$ cat src/rtl/jk_bank_pkg.sv
// Shared definitions for the JK bank arbiter.
// Contents: JK op encodings, FSM state type, grant-id constants, and the
// single-bit JK next-state helper.
package jk_bank_pkg;

  // Op encoding is {j,k}
  localparam logic [1:0] HOLD = 2'b00;
  localparam logic [1:0] CLR  = 2'b01;
  localparam logic [1:0] SET  = 2'b10;
  localparam logic [1:0] TGL  = 2'b11;

  localparam logic GID_A = 1'b0;
  localparam logic GID_B = 1'b1;

  typedef enum logic [1:0] {
    IDLE  = 2'd0,
    APPLY = 2'd1,
    DONE  = 2'd2
  } state_t;

  function automatic logic jk_bit(input logic [1:0] op, input logic q);
    case (op)
      CLR:     jk_bit = 1'b0;
      SET:     jk_bit = 1'b1;
      TGL:     jk_bit = ~q;
      default: jk_bit = q;
    endcase
  endfunction

endpackage

$ cat src/rtl/jk_bank_arb_if.sv
// Requester-side handshake bundle for jk_bank_arb.
// Each of the two requesters (a_*, b_*) has:
//   valid / ready  command handshake
//   op[1:0]        JK op {j,k}
//   mask[WIDTH]    bit-select for the op
//   done           one-cycle commit pulse
// master: the requesters' view.  slave: the controller's view.
interface jk_bank_arb_if #(parameter int WIDTH = 8);
  logic             a_valid;
  logic             a_ready;
  logic [1:0]       a_op;
  logic [WIDTH-1:0] a_mask;
  logic             a_done;

  logic             b_valid;
  logic             b_ready;
  logic [1:0]       b_op;
  logic [WIDTH-1:0] b_mask;
  logic             b_done;

  modport master (
    output a_valid, a_op, a_mask, b_valid, b_op, b_mask,
    input  a_ready, a_done, b_ready, b_done
  );

  modport slave (
    input  a_valid, a_op, a_mask, b_valid, b_op, b_mask,
    output a_ready, a_done, b_ready, b_done
  );
endinterface

$ cat src/rtl/jk_rr_arb.sv
// Two-way round-robin arbiter.
// Ports:
//   clk, rst     clock, synchronous active-high reset
//   req[1:0]     request lines (bit 0 = A, bit 1 = B)
//   advance      grant was taken this cycle; remember who won
//   grant[1:0]   one-hot grant, zero when no request
// A lone requester always wins. On a tie, the requester not granted
// last wins. After reset, A has priority.
module jk_rr_arb (
  input  logic       clk,
  input  logic       rst,
  input  logic [1:0] req,
  input  logic       advance,
  output logic [1:0] grant
);

  // last_b = 1 means B was granted last, so A wins a tie.
  logic last_b;

  always_comb begin
    grant = 2'b00;
    case (req)
      2'b01:   grant = 2'b01;
      2'b10:   grant = 2'b10;
      2'b11:   grant = last_b ? 2'b01 : 2'b10;
      default: grant = 2'b00;
    endcase
  end

  always_ff @(posedge clk) begin
    if (rst)          last_b <= 1'b1;
    else if (advance) last_b <= grant[1];
  end

endmodule

$ cat src/rtl/jk_bank_arb.sv
// Shared bank of WIDTH JK bit-cells, written by two requesters through a
// round-robin arbitrated IDLE -> APPLY -> DONE sequence.
// Ports:
//   clk, rst   clock, synchronous active-high reset
//   bus        requester handshakes (jk_bank_arb_if.slave)
//   q          current bank state
//   busy       high whenever the FSM is not IDLE
//   q_par      XOR of q, registered with q (only with JK_BANK_PARITY_EN)
// Optional feature macro: JK_BANK_PARITY_EN.
// Timing: accept at cycle N, q updated and done high at N+2, next accept
// at N+3 at the earliest.
module jk_bank_arb
  import jk_bank_pkg::*;
#(
  parameter int WIDTH = 8
) (
  input  logic             clk,
  input  logic             rst,
  jk_bank_arb_if.slave     bus,
  output logic [WIDTH-1:0] q,
  output logic             busy
`ifdef JK_BANK_PARITY_EN
  ,
  output logic             q_par
`endif
);

  state_t           state, state_nxt;
  logic [1:0]       op_r;
  logic [WIDTH-1:0] mask_r;
  logic             gid_r;
  logic [WIDTH-1:0] q_nxt;
  logic [1:0]       grant;
  logic             accept;

  jk_rr_arb u_arb (
    .clk     (clk),
    .rst     (rst),
    .req     ({bus.b_valid, bus.a_valid}),
    .advance (accept),
    .grant   (grant)
  );

  always_comb begin
    state_nxt   = state;
    bus.a_ready = 1'b0;
    bus.b_ready = 1'b0;
    bus.a_done  = 1'b0;
    bus.b_done  = 1'b0;
    accept      = 1'b0;
    case (state)
      IDLE: begin
        bus.a_ready = grant[0];
        bus.b_ready = grant[1];
        accept      = (bus.a_valid & grant[0]) | (bus.b_valid & grant[1]);
        if (accept) state_nxt = APPLY;
      end
      APPLY: state_nxt = DONE;
      DONE: begin
        bus.a_done = (gid_r == GID_A);
        bus.b_done = (gid_r == GID_B);
        state_nxt  = IDLE;
      end
      default: state_nxt = IDLE;
    endcase
  end

  // Per-bit JK cells; only masked bits move, and only in APPLY.
  for (genvar i = 0; i < WIDTH; i++) begin : g_cell
    assign q_nxt[i] = (state == APPLY && mask_r[i]) ? jk_bit(op_r, q[i]) : q[i];
  end

  assign busy = (state != IDLE);

  always_ff @(posedge clk) begin
    if (rst) begin
      state  <= IDLE;
      q      <= '0;
      op_r   <= HOLD;
      mask_r <= '0;
      gid_r  <= GID_A;
`ifdef JK_BANK_PARITY_EN
      q_par  <= 1'b0;
`endif
    end else begin
      state <= state_nxt;
      q     <= q_nxt;
`ifdef JK_BANK_PARITY_EN
      q_par <= ^q_nxt;
`endif
      if (accept) begin
        op_r   <= grant[1] ? bus.b_op   : bus.a_op;
        mask_r <= grant[1] ? bus.b_mask : bus.a_mask;
        gid_r  <= grant[1] ? GID_B : GID_A;
      end
    end
  end

endmodule

$ cat src/flat_wrapper.sv
// flat-port wrapper written by rule: the top's interface ports become plain ports
module jk_bank_arb_flat import jk_bank_pkg::*;
#(
  parameter int WIDTH = 8
)
  (clk, rst, q, busy, bus_a_valid, bus_a_op, bus_a_mask, bus_b_valid, bus_b_op, bus_b_mask, bus_a_ready, bus_a_done, bus_b_ready, bus_b_done);
  jk_bank_arb_if #(.WIDTH(WIDTH)) bus_i ();
  input  logic clk;
  input  logic rst;
  output logic [WIDTH-1:0] q;
  output logic busy;
  input wire logic [$bits(bus_i.a_valid)-1:0] bus_a_valid;
  input wire logic [$bits(bus_i.a_op)-1:0] bus_a_op;
  input wire logic [$bits(bus_i.a_mask)-1:0] bus_a_mask;
  input wire logic [$bits(bus_i.b_valid)-1:0] bus_b_valid;
  input wire logic [$bits(bus_i.b_op)-1:0] bus_b_op;
  input wire logic [$bits(bus_i.b_mask)-1:0] bus_b_mask;
  output wire logic [$bits(bus_i.a_ready)-1:0] bus_a_ready;
  output wire logic [$bits(bus_i.a_done)-1:0] bus_a_done;
  output wire logic [$bits(bus_i.b_ready)-1:0] bus_b_ready;
  output wire logic [$bits(bus_i.b_done)-1:0] bus_b_done;
  assign bus_i.a_valid = bus_a_valid;
  assign bus_i.a_op = bus_a_op;
  assign bus_i.a_mask = bus_a_mask;
  assign bus_i.b_valid = bus_b_valid;
  assign bus_i.b_op = bus_b_op;
  assign bus_i.b_mask = bus_b_mask;
  assign bus_a_ready = bus_i.a_ready;
  assign bus_a_done = bus_i.a_done;
  assign bus_b_ready = bus_i.b_ready;
  assign bus_b_done = bus_i.b_done;
  jk_bank_arb #(.WIDTH(WIDTH)) u_core (.clk(clk), .rst(rst), .bus(bus_i), .q(q), .busy(busy));
endmodule
$ cat config.mk
export PLATFORM = ihp-sg13g2
export DESIGN_NAME = jk_bank_arb_flat
export DESIGN_NICKNAME = d
export VERILOG_FILES = /design/src/rtl/jk_bank_pkg.sv /design/src/rtl/jk_bank_arb_if.sv /design/src/rtl/jk_rr_arb.sv /design/src/rtl/jk_bank_arb.sv /design/src/flat_wrapper.sv
export SDC_FILE = /design/constraint.sdc
export NUM_CORES = 1
export LEC_CHECK = 0
export BUFFER_PORTS_ARGS = -buffer_cell sg13g2_buf_2
export CAP_MARGIN = 20
export CORE_UTILIZATION = 39
export CTS_CLUSTER_DIAMETER = 80
export CTS_CLUSTER_SIZE = 7
export DETAILED_ROUTE_END_ITERATION = 8
export GPL_TIMING_DRIVEN = 0
export PLACE_DENSITY = 0.61
export SYNTH_ARGS = -nofsm -noshare
export SYNTH_HDL_FRONTEND = slang
export SYNTH_SLANG_ARGS = --single-unit
$ cat constraint.sdc
create_clock -name clk -period 0.8 [get_ports clk]
set_input_delay 0.2 -clock clk [delete_from_list [all_inputs] [get_ports clk]]
set_output_delay 0.2 -clock clk [all_outputs]
set_load 0.1 [all_outputs]
==> reports/qor.csv, run 1 <==
metric,value,unit
crit path DAT,0.92,ns
share of post-route cells with drive strength above 1,33.0,%
vias in the first global route,1324,
CTS buffer count,5,
power per cell area,794,mW/mm²
Fmax,895,MHz
GRT Util Overall,6.42,%
Rel. slew slack,91.5,%
filler-free cell count of the finished design,233,
Critical Path Start Type,flop,
final worst-path cycle share,140,%
critical path type,flop to output port,
synthesized flop and latch total,22,
Worst Path Max Fanout,2,
DRT Pass-1 Iters,4,
Setup WS post-layout,-0.318,ns
n_taps,0,
Die ar.,0.0122,mm²
IO Port Bufs,36,
WL Metal3,2390,µm
# IOs,37,
hold endpoint,u_core.op_r[1],
Setup TNS,-4.94,ns
Placed Cells,210,
Hold Crit Depth,2,
CTS tree,done,
Clock Skew,0.00483,ns
worst reg2reg setup slack,-0.25,ns
H-tree depth reported by CTS,2,
max incr delay on CP,0.20,ns
Worst Path Required,0.60,ns
syn avg cell area,15.8,µm²
Place WS,-0.392,ns
Worst R2R Start,u_core.state[0],
Residual DRC,0,
cells along the critical path,nor2_2 -> inv_4 -> buf_16 -> buf_16 -> nor3_2 -> buf_8,
Max VDD drop,5.50,mV
final core occ,65.9,%
"Clk pin slew, worst setup/hold paths",0.05,ns
Unique masters post-synth,22,
Critical-path top delay cell,dfrbpq_2,
Sink Count,22,
Top Family by Delay on Critical Path,buffers and inverters,
Nets,256,
FP Rows,19,
Worst-Skew Late Latency,0.19,ns
Hold WC Path Type,primary input to flop,
unrepaired setup endpoints after global routing,yes,
Reg area,0.00108,mm²
detailed-placement wirelength estimate,4080,µm
Lkg Pwr,148,nW
Post-Syn Area,0.00223,mm²
largest net degree at the start of global routing,9,
number of fill cells in the layout,267,
Starting Density,41.5,%
ant diodes,0,
max-fanout violation count,0,
area occupied by multi-input gates,918,µm²
failing checks,setup timing,
Post-DP Area,0.00286,mm²
global-route wire length before repair,8360,µm
Max Cap Viol,0,
core region area,0.00538,mm²
Bufs and invs on worst path,4,
die width,111,µm
via count,1313,
initial antenna violation count,0,
Final Routed Wirelength,5510,µm
"Top cell by count, worst path",buf_16,
Final Cell Area,0.00354,mm²
Routed Antenna Nets,0,
Final Hold Viols,0,
total of warnings raised by yosys,1,
Vert. Die Dim,111,µm
Slew Limit Fails,0,
vias per inst,5.64,
Max Buffers Root-to-Sink,2,
Crit. End Element,output port,
wire per inst,23.6,µm
Placer Congestion,0.527,
CTS root buf,buf_4,
hold path start,rst,
path depth of the worst reg2reg path,8,
min Tclk post-route,1.12,ns
DRT iter0 DRCs,85,
DRT Metal2 WL,2920,µm
Setup Viol. Count Final,27,
hold_ws,0.151,ns
gr ovfl total,0,
Post-Syn Instances,141,
status,"complete, but fails checks",
synthesis-to-finish area growth,58.8,%
Pwr Total,2.81,mW
reg-to-reg endpoint,u_core.mask_r[0],
slew at the pin closest to its max-slew limit,0.213,ns
Metal4 wire length,197,µm
"Seq/Total Area, Yosys",48.3,%
==> state kept, by name, indices dropped and copies added (netlist names) <==
signal               cells
u_core.state             2
u_core.gid_r             1
u_core.op_r              2
u_core.u_arb.last_b      1
u_core.q                 8
u_core.mask_r            8
==> kinds of logic (layout without fill, tap and decap cells) <==
logic type	Yosys count	count (layout)	share of synthesized area, %
AO/OA/AOI/OAI	50	50	25.2
AND/OR/NAND/NOR	34	34	14.8
buffers and inverters	34	105	11.3
flip-flops	22	22	48.3
other	1	22	0.325
==> power by group <==
part	internal (mW)	switching [mW]
Clock	0.252	0.257
Combinational	0.357	0.337
Sequential	1.58	0.0273
Total	2.19	0.622
==> cell type report <==
class	instances	share of cell area [%]
clock inverters	2	0.307
tie cells	22	4.51
inverters	22	3.69
multi-input cells	84	25.9
plain buffers	11	4.82
repair buffers	64	27.9
flip-flops and latches	22	30.6
clock buffers	6	2.25
==> cell usage after synthesis <==
master    count  area share [%]
nor2b_2       1            0.57
nor2b_1       4             1.6
inv_4         1            0.49
nand3_1       1            0.41
buf_8         1             1.1
nand2b_2      1            0.65
nand3b_1      1            0.57
nor3_1        1            0.41
nand4_1       8             3.9
buf_2         5             2.0
nor2_1        2            0.65
inv_1        21             5.1
o21ai_1      20             8.1
buf_1         4             1.3
tiehi         1            0.33
buf_4         2             1.3
a221oi_1     20              13
a21oi_1      10             4.1
dfrbpq_1     22              48
nand2_1       2            0.65
nor2_2        1            0.49
and2_1       12             4.9
==> placed cells by master (no fill, tap or decap) <==
cell type	instances
nor2b_1	2
buf_4	7
inv_1	22
buf_16	7
buf_2	31
nand2b_2	1
nor2b_2	3
a21oi_1	10
and2_2	2
nor2_2	2
nand2_2	1
nand3b_1	1
dfrbpq_2	3
and2_1	10
nand2_1	1
buf_1	19
nand4_1	8
tiehi	22
dfrbpq_1	19
inv_4	2
nor2_1	1
nand3_1	1
nor3_2	1
o21ai_1	20
a221oi_1	20
buf_8	17
==> per-layer routing <==
metal | GRT usage [%] | vias to the layer above | share of wire, %
Metal5 | 0 | - | 0
Metal2 | 16.5 | 588 | 53
Metal1 | - | 689 | -
Metal3 | 10.0 | 36 | 43
Metal4 | 0 | 0 | 3.6
==> repair_timing <==
action                     4_1_cts  5_1_grt
hold buffers                     0        0
setup endpoints to repair       33       35
pin swaps                        7       22
gates resized for setup         48       20
setup buffers                   12        6
==> worst max path at each step <==
stage	from	end	slack, ns	depth (start not counted)
after CTS	u_core.state[1]	bus_a_ready	-0.32	6
final	u_core.state[0]	bus_a_ready	-0.32	6
after detailed placement	bus_a_valid	bus_b_ready	-0.39	7
after global placement	bus_b_valid	bus_b_ready	-0.21	5
after floorplan	u_core.state[0]	bus_a_ready	-0.36	4
after global routing	u_core.state[0]	bus_a_ready	-0.38	6
(Power assumes the default switching activity.)
==> run 2, diff against run 1 <==
- PLACE_DENSITY: 0.61 -> 0.64
- clock period: 0.8 -> 0.99 ns (I/O delays scaled with it)
==> run 2 against run 1 <==
  * Largest power group unchanged
  * Sequential power is 19% lower
  * The flow still finishes with violations (setup timing)
  * Highest routed layer unchanged
  * Routed wire length is 3.1% lower
  * Count of clock-buffer cells in the layout is 1 lower
==> reports/qor.csv, run 2 (synthesis results as in run 1) <==
metric,value,unit
WL Metal3,2170,µm
Worst Path Required,0.74,ns
Final Routed Wirelength,5340,µm
failing checks,setup timing,
Slew Limit Fails,0,
share of post-route cells with drive strength above 1,30.6,%
Max Buffers Root-to-Sink,2,
Top Family by Delay on Critical Path,buffers and inverters,
CTS buffer count,5,
n_taps,0,
Sink Count,22,
wire per inst,23.3,µm
Lkg Pwr,156,nW
"commonest cells after routing, fill and taps aside","buf_2, inv_1, tiehi, buf_1",
via count,1252,
CTS tree,done,
cells along the critical path,buf_2 -> buf_4 -> buf_4 -> nor2b_2 -> nor3_2 -> buf_8,
Final Hold Viols,0,
Worst Path Max Fanout,8,
Setup Viol. Count Final,4,
Clock Skew,0.00528,ns
gr ovfl total,0,
Die ar.,0.0122,mm²
DR top layer,Metal4,
synthesis-to-finish area growth,43.1,%
Vert. Die Dim,111,µm
Routed Antenna Nets,0,
Rel. slew slack,91.4,%
global-route wire length before repair,8840,µm
CTS root buf,buf_4,
largest net degree at the start of global routing,9,
"Top cell by count, worst path",buf_4,
Max VDD drop,3.17,mV
max incr delay on CP,0.14,ns
unrepaired setup endpoints after global routing,yes,
hold endpoint,u_core.op_r[1],
detailed-placement wirelength estimate,4190,µm
ant diodes,0,
vias per inst,5.47,
crit path DAT,0.87,ns
critical path type,primary input to output port,
Placed Cells,210,
Placer Congestion,0.489,
Hold WC Path Type,primary input to flop,
Setup TNS,-0.380,ns
"most common cell after layout, fill and taps aside",buf_2,
worst reg2reg setup slack,0.03,ns
filler-free cell count of the finished design,229,
die width,111,µm
Worst-Skew Late Latency,0.19,ns
min Tclk post-route,1.12,ns
Worst R2R Start,u_core.state[0],
power per cell area,675,mW/mm²
DRT Pass-1 Iters,4,
DRT iter0 DRCs,93,
Critical Path Start Type,primary input,
hold path start,rst,
# IOs,37,
H-tree depth reported by CTS,2,
Setup WS post-layout,-0.126,ns
vias in the first global route,1351,
Fmax,896,MHz
core region area,0.00538,mm²
DRT Metal2 WL,3040,µm
max-fanout violation count,0,
path depth of the worst reg2reg path,6,
GRT Util Overall,6.44,%
Bufs and invs on worst path,4,
Critical-path top delay cell,buf_8,
Starting Density,41.5,%
IO Port Bufs,36,
final worst-path cycle share,113,%
biggest regs,"u_core.mask_r x8, u_core.q x8",
Nets,253,
Max Cap Viol,0,
slew at the pin closest to its max-slew limit,0.215,ns
Crit. End Element,output port,
Hold Crit Depth,2,
Metal4 wire length,129,µm
FP Rows,19,
Residual DRC,0,
reg-to-reg endpoint,u_core.mask_r[4],
"Clk pin slew, worst setup/hold paths",0.05,ns
initial antenna violation count,0,
Post-CTS Hold Fix Bufs,0,
status,"complete, but fails checks",
==> run 2: cell types whose count changed in the layout (fill, tap and decap cells not counted), moves of 2 or more <==
cell,delta
buf_4,+2
buf_1,+2
buf_2,+8
buf_16,-4
buf_8,-12
and2_2,-2
and2_1,+2
==> run 2: layer usage <==
layer | up-vias | track usage (%)
Metal3 | 28 | 9.42
Metal5 | - | 0
Metal1 | 679 | -
Metal2 | 545 | 17.4
Metal4 | 0 | 0
==> run 2: cell type report <==
cell class / instances / area (µm²)
fillers: 305 / 2190
repair buffers: 63 / 737
plain buffers: 9 / 81.6
clock buffers: 5 / 72.6
flip-flops and latches: 22 / 1080
clock inverters: 2 / 10.9
inverters: 22 / 127
multi-input cells: 84 / 920
tie cells: 22 / 160
==> run 2: where the power goes <==
part / total, mW / switching [mW] / internal (mW)
Combinational: 0.461 / 0.256 / 0.205
Sequential: 1.30 / 0.0216 / 1.28
Clock: 0.393 / 0.200 / 0.192
==> run 2: worst max path at each step <==
stage | start | end | slack, ns | cells past startpoint
floorplan | u_core.state[0] | bus_a_ready | -0.23 | 4
detailed placement | bus_a_valid | bus_b_ready | -0.29 | 7
global route | u_core.state[0] | bus_b_ready | -0.17 | 5
global placement | bus_a_valid | bus_b_ready | -0.16 | 6
CTS | u_core.state[1] | bus_b_ready | -0.14 | 5
finish | bus_b_valid | bus_a_ready | -0.13 | 6
==> run 2: metrics by stage <==
step           setup slack (ns)  util [%]  hold slack, ns  instance area (µm²)  power (mW)
2_1_floorplan            -0.229         -           0.282                 2420        1.56
3_3_place_gp             -0.155      51.0           0.293                 2740        1.66
3_5_place_dp             -0.292      52.6           0.300                 2830        1.68
4_1_cts                  -0.145      58.4           0.194                 3140        2.15
5_1_grt                  -0.175      59.3           0.194                 3190        2.25
6_report                 -0.126      59.3           0.205                 3190        2.15
==> run 2: what timing repair did <==
| item | in CTS | in global routing |
|---|---|---|
| setup endpoints to repair | 11 | 21 |
| setup buffers | 13 | 6 |
| resized for setup | 34 | 4 |
| pin swaps | 5 | 4 |
==> run 2: worst reg2reg max path, stage delays in order, from the launching register on <==
cell and delay (ns):
dfrbpq_2 0.19, nor2_2 0.10, buf_2 0.11, buf_1 0.07, nand2b_2 0.08, buf_8 0.10
a221oi_1 0.15
==> run 3, diff against run 2 <==
- PLACE_DENSITY: 0.64 -> 0.61
- clock period: 0.99 -> 1.2 ns (I/O delays scaled with it)
==> run 3 against run 2 <==
  * Sequential power down 18%
  * Critical path depth stayed put
  * Clock skew up 0.0014 ns
  * Register-to-register slack better by 0.04 ns
  * Total power shrank 18%
  * Non-clock buffer count up 5
  * Cell area down 1.2%
  * Sequential cell count unchanged
  * The flow now finishes without violations
  * Cell count grew 2.2%
  * Setup slack improved by 0.16 ns
==> reports/qor.csv, run 3 (synthesis results as in run 1) <==
metric,value,unit
status,finished clean,
power per cell area,560,mW/mm²
area occupied by multi-input gates,916,µm²
final worst-path cycle share,97.4,%
Fmax,855,MHz
Routed Antenna Nets,0,
Placed Cells,210,
largest net degree at the start of global routing,9,
Place WS,-0.181,ns
slew at the pin closest to its max-slew limit,0.217,ns
vias per inst,5.35,
Worst Path Max Fanout,8,
DRT Pass-1 Iters,4,
wire per inst,23.2,µm
Sink Count,22,
n_taps,0,
Hold WC Path Type,primary input to flop,
Setup TNS,0,ns
Crit. End Element,output port,
vias in the first global route,1329,
max incr delay on CP,0.13,ns
max-fanout violation count,0,
Setup WS post-layout,0.0309,ns
Clock Skew,0.00671,ns
Critical-path top delay cell,buf_8,
GRT Util Overall,6.46,%
IO Port Bufs,36,
Nets,258,
"Top cell by count, worst path",buf_2,
die width,111,µm
Slew Limit Fails,0,
critical path type,primary input to output port,
CTS buffer count,5,
cells along the critical path,buf_2 -> inv_1 -> buf_2 -> buf_4 -> nor3_2 -> buf_8,
Placer Congestion,0.487,
synthesis-to-finish area growth,41.4,%
Final Hold Viols,0,
Final Routed Wirelength,5420,µm
filler-free cell count of the finished design,234,
unrepaired setup endpoints after global routing,yes,
FP Rows,19,
initial antenna violation count,0,
Vert. Die Dim,111,µm
Reg area,0.00108,mm²
Post-DP Area,0.00283,mm²
"Clk pin slew, worst setup/hold paths",0.05,ns
crit path DAT,0.87,ns
DRT iter0 DRCs,148,
DRT Metal2 WL,3110,µm
Starting Density,41.5,%
Die ar.,0.0122,mm²
CTS tree,done,
Final Cell Area,0.00315,mm²
H-tree depth reported by CTS,2,
Setup Viol. Count Final,0,
gr ovfl total,0,
core region area,0.00538,mm²
Max Cap Viol,0,
Metal4 wire length,68,µm
Worst R2R Start,u_core.state[0],
global-route wire length before repair,8580,µm
Rel. slew slack,91.3,%
number of fill cells in the layout,304,
"most common cell after layout, fill and taps aside",buf_2,
Post-CTS Hold Fix Bufs,0,
crit path launch,bus_a_valid,
hold path start,rst,
Max VDD drop,7.27,mV
Top Family by Delay on Critical Path,buffers and inverters,
Lkg Pwr,157,nW
# IOs,37,
Worst-Skew Late Latency,0.20,ns
biggest regs,"u_core.mask_r x8, u_core.q x8",
Residual DRC,0,
min Tclk post-route,1.17,ns
Critical Path Start Type,primary input,
share of post-route cells with drive strength above 1,27.8,%
Worst Path Required,0.90,ns
hold_ws,0.238,ns
via count,1252,
WL Metal3,2250,µm
CTS root buf,buf_4,
Max Buffers Root-to-Sink,2,
detailed-placement wirelength estimate,4080,µm
ant diodes,0,
"commonest cells after routing, fill and taps aside","buf_2, buf_1, inv_1, tiehi",
Bufs and invs on worst path,5,
## run 3: cell count changes in the layout (fill, tap and decap cells not counted)
| cell | previous run | this run |
|---|---|---|
| buf_2 | 39 | 38 |
| nor2b_1 | 1 | 2 |
| nor2b_2 | 4 | 3 |
| inv_1 | 22 | 23 |
| buf_4 | 9 | 8 |
| buf_8 | 5 | 6 |
| buf_1 | 21 | 29 |
| buf_16 | 3 | 1 |
| inv_2 | 1 | 0 |
## run 3: worst reg2reg max path, stage by stage (launching register included)
cell      delay, ns
dfrbpq_2       0.19
nor2_2         0.09
buf_2          0.10
nand3_1        0.09
buf_1          0.09
buf_1          0.07
buf_1          0.07
buf_1          0.06
buf_1          0.06
buf_1          0.06
buf_1          0.07
a21oi_2        0.05
## run 3: stage by stage
| step | util [%] | power (mW) |
|---|---|---|
| final | 58.6 | 1.77 |
| after global routing | 58.6 | 1.84 |
| after CTS | 57.8 | 1.77 |
| after detailed placement | 52.6 | 1.39 |
| after global placement | 51.0 | 1.37 |
| after floorplan | - | 1.29 |
## run 3: per-layer routing
layer   vias to the layer above  share of wire (%)  GRT usage, %
Metal5                        -                  0             0
Metal4                        0                1.3             0
Metal3                       18                 41          9.98
Metal2                      546                 57          16.8
Metal1                      688                  -             -
## run 3: what timing repair did
action                                  4_1_cts  5_1_grt
resized for setup                            22        5
endpoints found under the setup margin        3        6
pin swaps                                     3        3
setup buffers                                12        8
## run 3: area by class of cell
class / count / area share, %
sequential: 22 / 34.3
buffer: 10 / 2.99
tie: 22 / 5.06
clock inverter: 2 / 0.345
multi-input combinational: 84 / 29.1
inverter: 22 / 3.97
timing repair buffer: 67 / 21.9
clock buffer: 5 / 2.30
## run 3: report_power, final
group          switching (mW)  internal (mW)
clock network           0.174          0.159
logic                   0.209          0.151
registers              0.0184           1.05
## run 3: final timing paths
path / to / slack, ns / cells after the start
max reg2reg: u_core.gid_r / 0.07 / 11
min reg2reg: u_core.op_r[0] / 0.31 / 2
min: u_core.op_r[1] / 0.24 / 2
max: bus_a_ready / 0.03 / 6
